`config.mk`:
```
export PLATFORM = ihp-sg13g2
export DESIGN_NAME = pn_stack_eval
export DESIGN_NICKNAME = d
export VERILOG_FILES = /design/src/rtl/pn_stack_eval.sv
export SDC_FILE = /design/constraint.sdc
export NUM_CORES = 2
export LEC_CHECK = 0
export BUFFER_PORTS_ARGS = -buffer_cell sg13g2_buf_2
export CAP_MARGIN = 5
export CORE_MARGIN = 20
export CORE_UTILIZATION = 40
export CTS_BUF_LIST = sg13g2_buf_4
export DETAILED_ROUTE_END_ITERATION = 8
export PLACE_DENSITY = 0.66
export SLEW_MARGIN = 20
export SYNTH_ARGS = -nofsm -noshare
export SYNTH_HDL_FRONTEND = slang
export SYNTH_SLANG_ARGS = --single-unit
```
`constraint.sdc`:
```
create_clock -name clk -period 4.98 [get_ports clk]
set_input_delay 0.498 -clock clk [delete_from_list [all_inputs] [get_ports clk]]
set_output_delay 0.498 -clock clk [all_outputs]
set_load 0.02 [all_outputs]
```
`src/rtl/pn_stack_eval.sv`:
```
// rtl/pn_stack_eval.sv - Polish-notation expression evaluator with token buffer and hardware stack
module pn_stack_eval #(
  parameter int DATA_W  = 32,
  parameter int IN_W    = 3,
  parameter int MAX_TOK = 16,
  parameter int STACK_D = 8
) (
  input  logic              clk,
  input  logic              rst,
  input  logic              in_valid,
  input  logic              mode,
  input  logic              operator,
  input  logic [IN_W-1:0]   in,
  output logic              in_ready,
  output logic              out_valid,
  output logic [DATA_W-1:0] out,
  output logic              err,
  output logic [1:0]        err_code
);

  localparam int CW = $clog2(MAX_TOK + 1);
  localparam int IW = (MAX_TOK > 1) ? $clog2(MAX_TOK) : 1;
  localparam int SW = $clog2(STACK_D + 1);
  localparam int KW = (STACK_D > 1) ? $clog2(STACK_D) : 1;

  typedef enum logic [1:0] {IDLE, LOAD, EVAL} state_t;

  state_t                   state;
  logic [IN_W:0]            tok_buf [MAX_TOK];
  logic signed [DATA_W-1:0] stk [STACK_D];
  logic [CW-1:0]            count, step;
  logic [SW-1:0]            sp;
  logic                     mode_q, ovf;

  logic [IW-1:0]            idx;
  logic [IN_W:0]            tok;
  logic                     is_op, last;
  logic [IN_W-1:0]          val;
  logic signed [DATA_W-1:0] a, b, sum, alu, res_val;
  logic [SW-1:0]            new_sp;
  logic [1:0]               tok_code, fin_code;

  assign in_ready = (state != EVAL);

  // Postfix scans forward, prefix scans backward; operand order flips with it.
  always_comb begin
    idx      = mode_q ? IW'(step) : IW'(count - CW'(1) - step);
    tok      = tok_buf[idx];
    is_op    = tok[IN_W];
    val      = tok[IN_W-1:0];
    a        = mode_q ? stk[KW'(sp - SW'(2))] : stk[KW'(sp - SW'(1))];
    b        = mode_q ? stk[KW'(sp - SW'(1))] : stk[KW'(sp - SW'(2))];
    sum      = a + b;
    alu      = sum;
    case (val[2:0])
      3'd1:    alu = a - b;
      3'd2:    alu = a * b;
      3'd3:    alu = sum[DATA_W-1] ? -sum : sum;
      3'd4:    alu = (a > b) ? a : b;
      3'd5:    alu = (a < b) ? a : b;
      default: alu = sum;
    endcase
    res_val  = is_op ? alu : {{(DATA_W-IN_W){1'b0}}, val};
    new_sp   = is_op ? sp - SW'(1) : sp + SW'(1);
    last     = (step == count - CW'(1));
    tok_code = 2'd0;
    if (is_op) begin
      if (sp < SW'(2))
        tok_code = 2'd1;
      else if (val >= IN_W'(6))
        tok_code = 2'd3;
    end else if (sp == SW'(STACK_D)) begin
      tok_code = 2'd2;
    end
    fin_code = (tok_code != 2'd0) ? tok_code :
               (last && new_sp != SW'(1)) ? 2'd3 : 2'd0;
  end

  always_ff @(posedge clk) begin
    if (rst) begin
      state     <= IDLE;
      out_valid <= 1'b0;
      out       <= '0;
      err       <= 1'b0;
      err_code  <= 2'd0;
      sp        <= '0;
      count     <= '0;
      step      <= '0;
      mode_q    <= 1'b0;
      ovf       <= 1'b0;
    end else begin
      out_valid <= 1'b0;
      case (state)
        IDLE: if (in_valid) begin
          mode_q     <= mode;
          tok_buf[0] <= {operator, in};
          count      <= CW'(1);
          ovf        <= 1'b0;
          state      <= LOAD;
        end
        LOAD: if (in_valid) begin
          if (count == CW'(MAX_TOK)) begin
            ovf <= 1'b1;
          end else begin
            tok_buf[IW'(count)] <= {operator, in};
            count               <= count + CW'(1);
          end
        end else begin
          step  <= '0;
          sp    <= '0;
          state <= EVAL;
        end
        EVAL: begin
          // Any error aborts immediately; the stack contents are simply abandoned.
          if (ovf || fin_code != 2'd0) begin
            out_valid <= 1'b1;
            out       <= '0;
            err       <= 1'b1;
            err_code  <= ovf ? 2'd2 : fin_code;
            state     <= IDLE;
          end else begin
            stk[is_op ? KW'(sp - SW'(2)) : KW'(sp)] <= res_val;
            sp   <= new_sp;
            step <= step + CW'(1);
            if (last) begin
              out_valid <= 1'b1;
              out       <= res_val;
              err       <= 1'b0;
              err_code  <= 2'd0;
              state     <= IDLE;
            end
          end
        end
        default: state <= IDLE;
      endcase
    end
  end

endmodule

```
# Word-level counts from Yosys, hierarchy flattened
# Memories as Yosys holds them, arrays and structs flattened.
# Index checks and enable logic that the tools add are counted.
word_totals:
  regBits: 54
  ramBits: 320
  input_bits: 8
  out_inout_bits: 37
  elab_cells: 122
  n_memories: 2
classes:
  add_sub_neg: 10
  n_mul: 1
  n_lt_le_gt_ge: 4
  eq_ne: 19
  mux: 59
  n_bitwise: 1
  reduce_logical: 16
memory_table:
  columns: ["name", "depth", "word_bits", "read_ports", "rd_clocked_by_memory_dff", "wr", "line_no", "text"]
  rows:
  - ["stk", 8, 32, 2, 0, 1, "30", "logic signed [DATA_W-1:0] stk [STACK_D];"]
  - ["tok_buf", 16, 4, 1, 0, 1, "29", "logic [IN_W:0] tok_buf [MAX_TOK];"]
op_table:
  columns: ["operator", "n"]
  rows:
  - ["32-bit 2-to-1 mux", 8]
  - ["32-bit case mux with 5 select lines", 1]
  - ["32-bit adder", 1]
  - ["32-bit > comparator", 1]
  - ["32-bit less-than comparator", 1]
  - ["32-bit by 32-bit multiplier with 32-bit output", 1]
  - ["32-bit negation", 1]
  - ["32-bit subtractor", 1]
  - ["5-bit 2-to-1 mux", 5]
  - ["2-bit 2-to-1 mux", 12]
  - ["4-bit 2-to-1 mux", 6]
  - ["1-bit 2-to-1 mux", 21]
  - ["5-bit case mux with 2 select lines", 2]
  - ["2-bit inequality test (second input constant)", 7]
  - ["5-bit by 1-bit adder with 5-bit output (second input constant)", 2]
  - ["2-bit nonzero test", 5]
  - ["4-bit case mux with 2 select lines", 1]
  - ["4-bit AND reduction", 2]
  - ["3-bit by 2-bit == test with 1-bit output (second input constant)", 2]
  - ["3-bit == test (second input constant)", 2]
  - ["2-bit case mux with 3 select lines", 1]
  - ["3-bit AND reduction", 2]
  - ["5-bit == test", 1]
  - ["5-bit == test (second input constant)", 1]
  - ["other kinds (22)", 23]

# Longest topological paths before layout
# An unclocked memory read counts as a cell.
depth:
  ltp_word: 16
  ltp_mapped: 46
  depth_no_buf: 29

# Least setup slack after synthesis
# No wires, ideal clock.
synth_path:
  path_kind: "register to register"
  from: "reg sp[1]"
  to: "mem stk[4][30]"
  t_arrival_ps: 4834
  path_slack_ps: 24
  stages_incl_launch_ff: 45
  n_path_buf: 15
  cell_sequence: "dfrbpq_1 -> buf_16 -> buf_16 -> buf_8 -> mux4_1 -> and3_1 -> a21o_1 -> buf_4 -> nand2_1 -> buf_8 -> a221oi_1 -> buf_1 -> nand2b_1 -> buf_2 -> a21oi_1 -> nor4_1 -> xor2_1 -> buf_1 -> [... 9 more ...] -> xnor2_1 -> nor2_2 -> a21o_1 -> a221oi_1 -> buf_4 -> a21oi_2 -> o21ai_1 -> a221oi_1 -> buf_2 -> o21ai_1 -> buf_4 -> a21oi_2 -> o21ai_1 -> mux2_1 -> a221oi_1 -> nor2_2 -> buf_8 -> mux2_1"
synth_between:
  elab_chain_cells: 12
  word_cells_on_any_way: 35
  cone_classes: "6 x add/sub; 1 x mul; 3 x order compare; 2 x eq/ne; 18 x mux; 4 x reduce/logical; 1 x memory"
synth_lines:
  columns: ["item", "line_no", "text"]
  rows:
  - ["start: declaration", "32", "logic [SW-1:0] sp;"]
  - ["start signal: assignment", "123", "sp <= new_sp;"]
  - ["parallel branches: the longest is 12 deep, another holds memory read 8 x 32 bit", null, null]
  - ["end: declaration", "30", null]
# Several ways; the timed one is not identified.

# Final worst setup path
layout_path:
  from: "reg sp[1]"
  to: "mem stk[6][30]"
# Same word-level chain as after synthesis.

==> qor.yml <==
status:
  status: "finished, violations left"
  violations: "max-fanout violations, negative setup slack"
power_and_ir_drop:
  leakagePower_nw: 8120
  power_frac_comb_pct: 18.7
  power_frac_seq_pct: 60.5
  power_mw: 6.75
  ir_worst_vdd_uv: 2430
  power_density_mw_per_mm2: 56.9
  clkPwrFrac_pct: 20.8
  internal_power_mw: 5.27
  swShare_pct: 21.9
  power_switching_mw: 1.48
worst_setup_path:
  cp.required_ps: 5330
  cp-start-kind: "flip-flop"
  r2r-end: "stk[6][30]"
  crit_arrival_ps: 6300
  r2r_slack_ps: -970
  reg2regPathDepth: 44
  rr_startpoint: "sp[1]"
  max_stage_delay_ps: 330
  path_max_fanout: 8
  path_class: "flip-flop to flip-flop"
  crit_path_end_kind: "flip-flop"
  crit_slowest_cell: "a221oi_1"
  path_common_cell: "a221oi_1"
placed_design:
  placed_cells: 10000
  gp_congestion: 0.653
  io_buffers: 44
  dp_hpwl_um: 250000
  place_ws_ps: -1430
global_routing:
  grt_first_pass_wirelength_um: 427000
  grt-busiest-layer: "Metal2"
  antenna_found_initial: 0
  grt_pass1_vias: 59300
  grt_use_metal3_pct: 20.0
  grt_max_degree: 17
  grt-ovfl-total: 0
  grtUsageTotal_pct: 12.8
  globalRoutemetal4Util_pct: 1.92
  metal2_usage_pct: 30.2
final_layout:
  ff_latch_area_mm2: 0.0183
  final_common_cell: "buf_1"
  layout.nets: 10200
  insertedDiodeCount: 0
  final-instance-count-excl-fill: 10300
  utilization_pct: 49.5
  multiInputGateArea_mm2: 0.0669
  area_growth_pct: 22.7
  drive_gt1_share_pct: 9.08
  final_cell_mix: "buf_1 (2570), nand2_1 (906), xnor2_1 (754)"
  fillerInstances: 14700
hold_path:
  min_to: "tok_buf[7][1]"
  whs_path_depth: 2
  min_path_type: "primary input to flip-flop"
  hold_start: "in[1]"
timing:
  rsz0062_at_grt: "yes"
  worst_slew_pin_slew_ps: 747
  setup_tns_ps: -133390
  fin_ws_ps: -971
  post-route-min-period_ps: 5950
  fanout_violations: 1
  slew_headroom_pct: 70.2
  period_share_pct: 120
  finalSetupViolations: 288
  slew_viol_final: 0
  fmax_mhz: 168
  hold_violations: 0
  fin_skew_ps: 20.0
synth:
  ys_seq_elements: 374
  syn_inst: 7636
  yosys_warnings: 1
  synth_largest_area_cell: "dfrbpq_1"
  synth_area_leaders: "dfrbpq_1 (19%), xnor2_1 (11%), mux2_1 (7.1%)"
  synth.avg_cell_area_um2: 12.7
  netlist_area_mm2: 0.0967
  synthFlopType: "dfrbpq_1"
  ys_types: 40
  ys_seq_area_share_pct: 18.9
  synth_top_area_share_pct: 18.9
cts:
  numCtsBuffers: 75
  cts_root_buf: "buf_4"
  cts_sinks: 374
  postCtsHoldBufs: 0
  cts_tree: "done"
  clk_pin_slew_ps: 50
  htreeDepth: 4
  clk_latency_ps: 470
  ctsLongestPathBuffers: 3
floorplan:
  n_tap_cell: 0
  die-area_mm2: 0.283
  die_y_um: 532
  ios: 45
  start_util_pct: 40.4
  rows: 129
  die-width_um: 532
  core_area_mm2: 0.240
route:
  antenna_left: 0
  drt-total-wl_um: 292000
  vias: 63800
  drt_iter0_markers: 5628
  dr.pass1.iters: 5
  wl_per_cell_um: 28.4
  via_per_inst: 6.22
  drc_errors: 0
job:
  maxCapViolCount: 0
-- worst max-delay path by stage --
stage / from / to
floorplan: sp[1] / stk[4][30]
global placement: sp[0] / stk[0][29]
detailed placement: sp[1] / stk[2][29]
CTS: sp[1] / stk[3][29]
global route: sp[1] / stk[6][27]
finish: sp[1] / stk[6][30]
-- logic make-up (layout without fill, tap and decap cells) --
kind of cell | after synthesis | in the layout | share of synthesized area [%]
buffers and inverters | 1283 | 3531 | 12.3
muxes | 474 | 474 | 10.8
DFF | 374 | 374 | 18.9
AOI/OAI and AO/OA | 1708 | 1708 | 18.1
other | 1 | 374 | 0.00750
xor gates and xnor gates | 1034 | 1034 | 15.5
and+or+nand+nor | 2762 | 2762 | 24.4
-- layer usage --
metal,vias to the layer above,wire length [um]
Metal1,30900,-
Metal2,28800,132000
Metal3,3886,123000
Metal4,239,33000
Metal5,-,3170
-- critical path: cells and delay by family (launching register included) --
family,cells,cell delay [ps]
flops,1,210
buf+inv,16,1720
mux,3,530
simple gates,9,1120
compound gates,16,2210
-- synthesized netlist by cell type (191+ instances only) --
library cell and n:
dfrbpq_1 374, xnor2_1 754, a21oi_1 479, buf_1 698, mux2_1 381, a21o_1 203, a22oi_1 236, nand2b_1 191
buf_2 250, nand3_1 201, xor2_1 280, o21ai_1 639, nand2_1 912, nor2_1 549
-- flip-flops by register name (all words and copies together) (netlist names) --
| signal | cells |
|---|---|
| out_valid | 1 |
| tok_buf | 64 |
| out | 32 |
| err_code | 2 |
| mode_q | 1 |
| ovf | 1 |
| sp | 4 |
| state | 2 |
| err | 1 |
| stk | 256 |
| step | 5 |
| count | 5 |
-- power groups by stage --
stage / Combinational (mW) / Sequential, mW / Clock [mW]
final: 1.26 / 4.08 / 1.41
after global routing: 1.35 / 4.08 / 1.52
after CTS: 1.22 / 4.08 / 1.40
after detailed placement: 1.22 / 4.14 / 0
after global placement: 1.19 / 4.14 / 0
after floorplan: 0.801 / 4.14 / 0
-- area by class of cell --
type                       instances  area share [%]
timing repair buffer            3280            24.1
tie                              374            2.29
sequential                       374            15.4
clock buffer                      81           0.991
multi-input combinational       5978            56.4
inverter                         135           0.635
clock inverter                    35           0.190
-- stage by stage --
stage / instance area, um2 / hold WS (ps)
after global placement: 116000 / 275
final: 119000 / 243
after CTS: 118000 / 206
after floorplan: 99400 / 262
after detailed placement: 116000 / 284
after global routing: 119000 / 176
-- timing repair --
item | 4_1_cts | 5_1_grt
gates cloned | 0 | 0
setup buffers | 80 | 82
setup endpoints to repair | 288 | 288
pin swaps | 90 | 137
resized for setup | 71 | 59
Power figures use the tool's default switching activity.
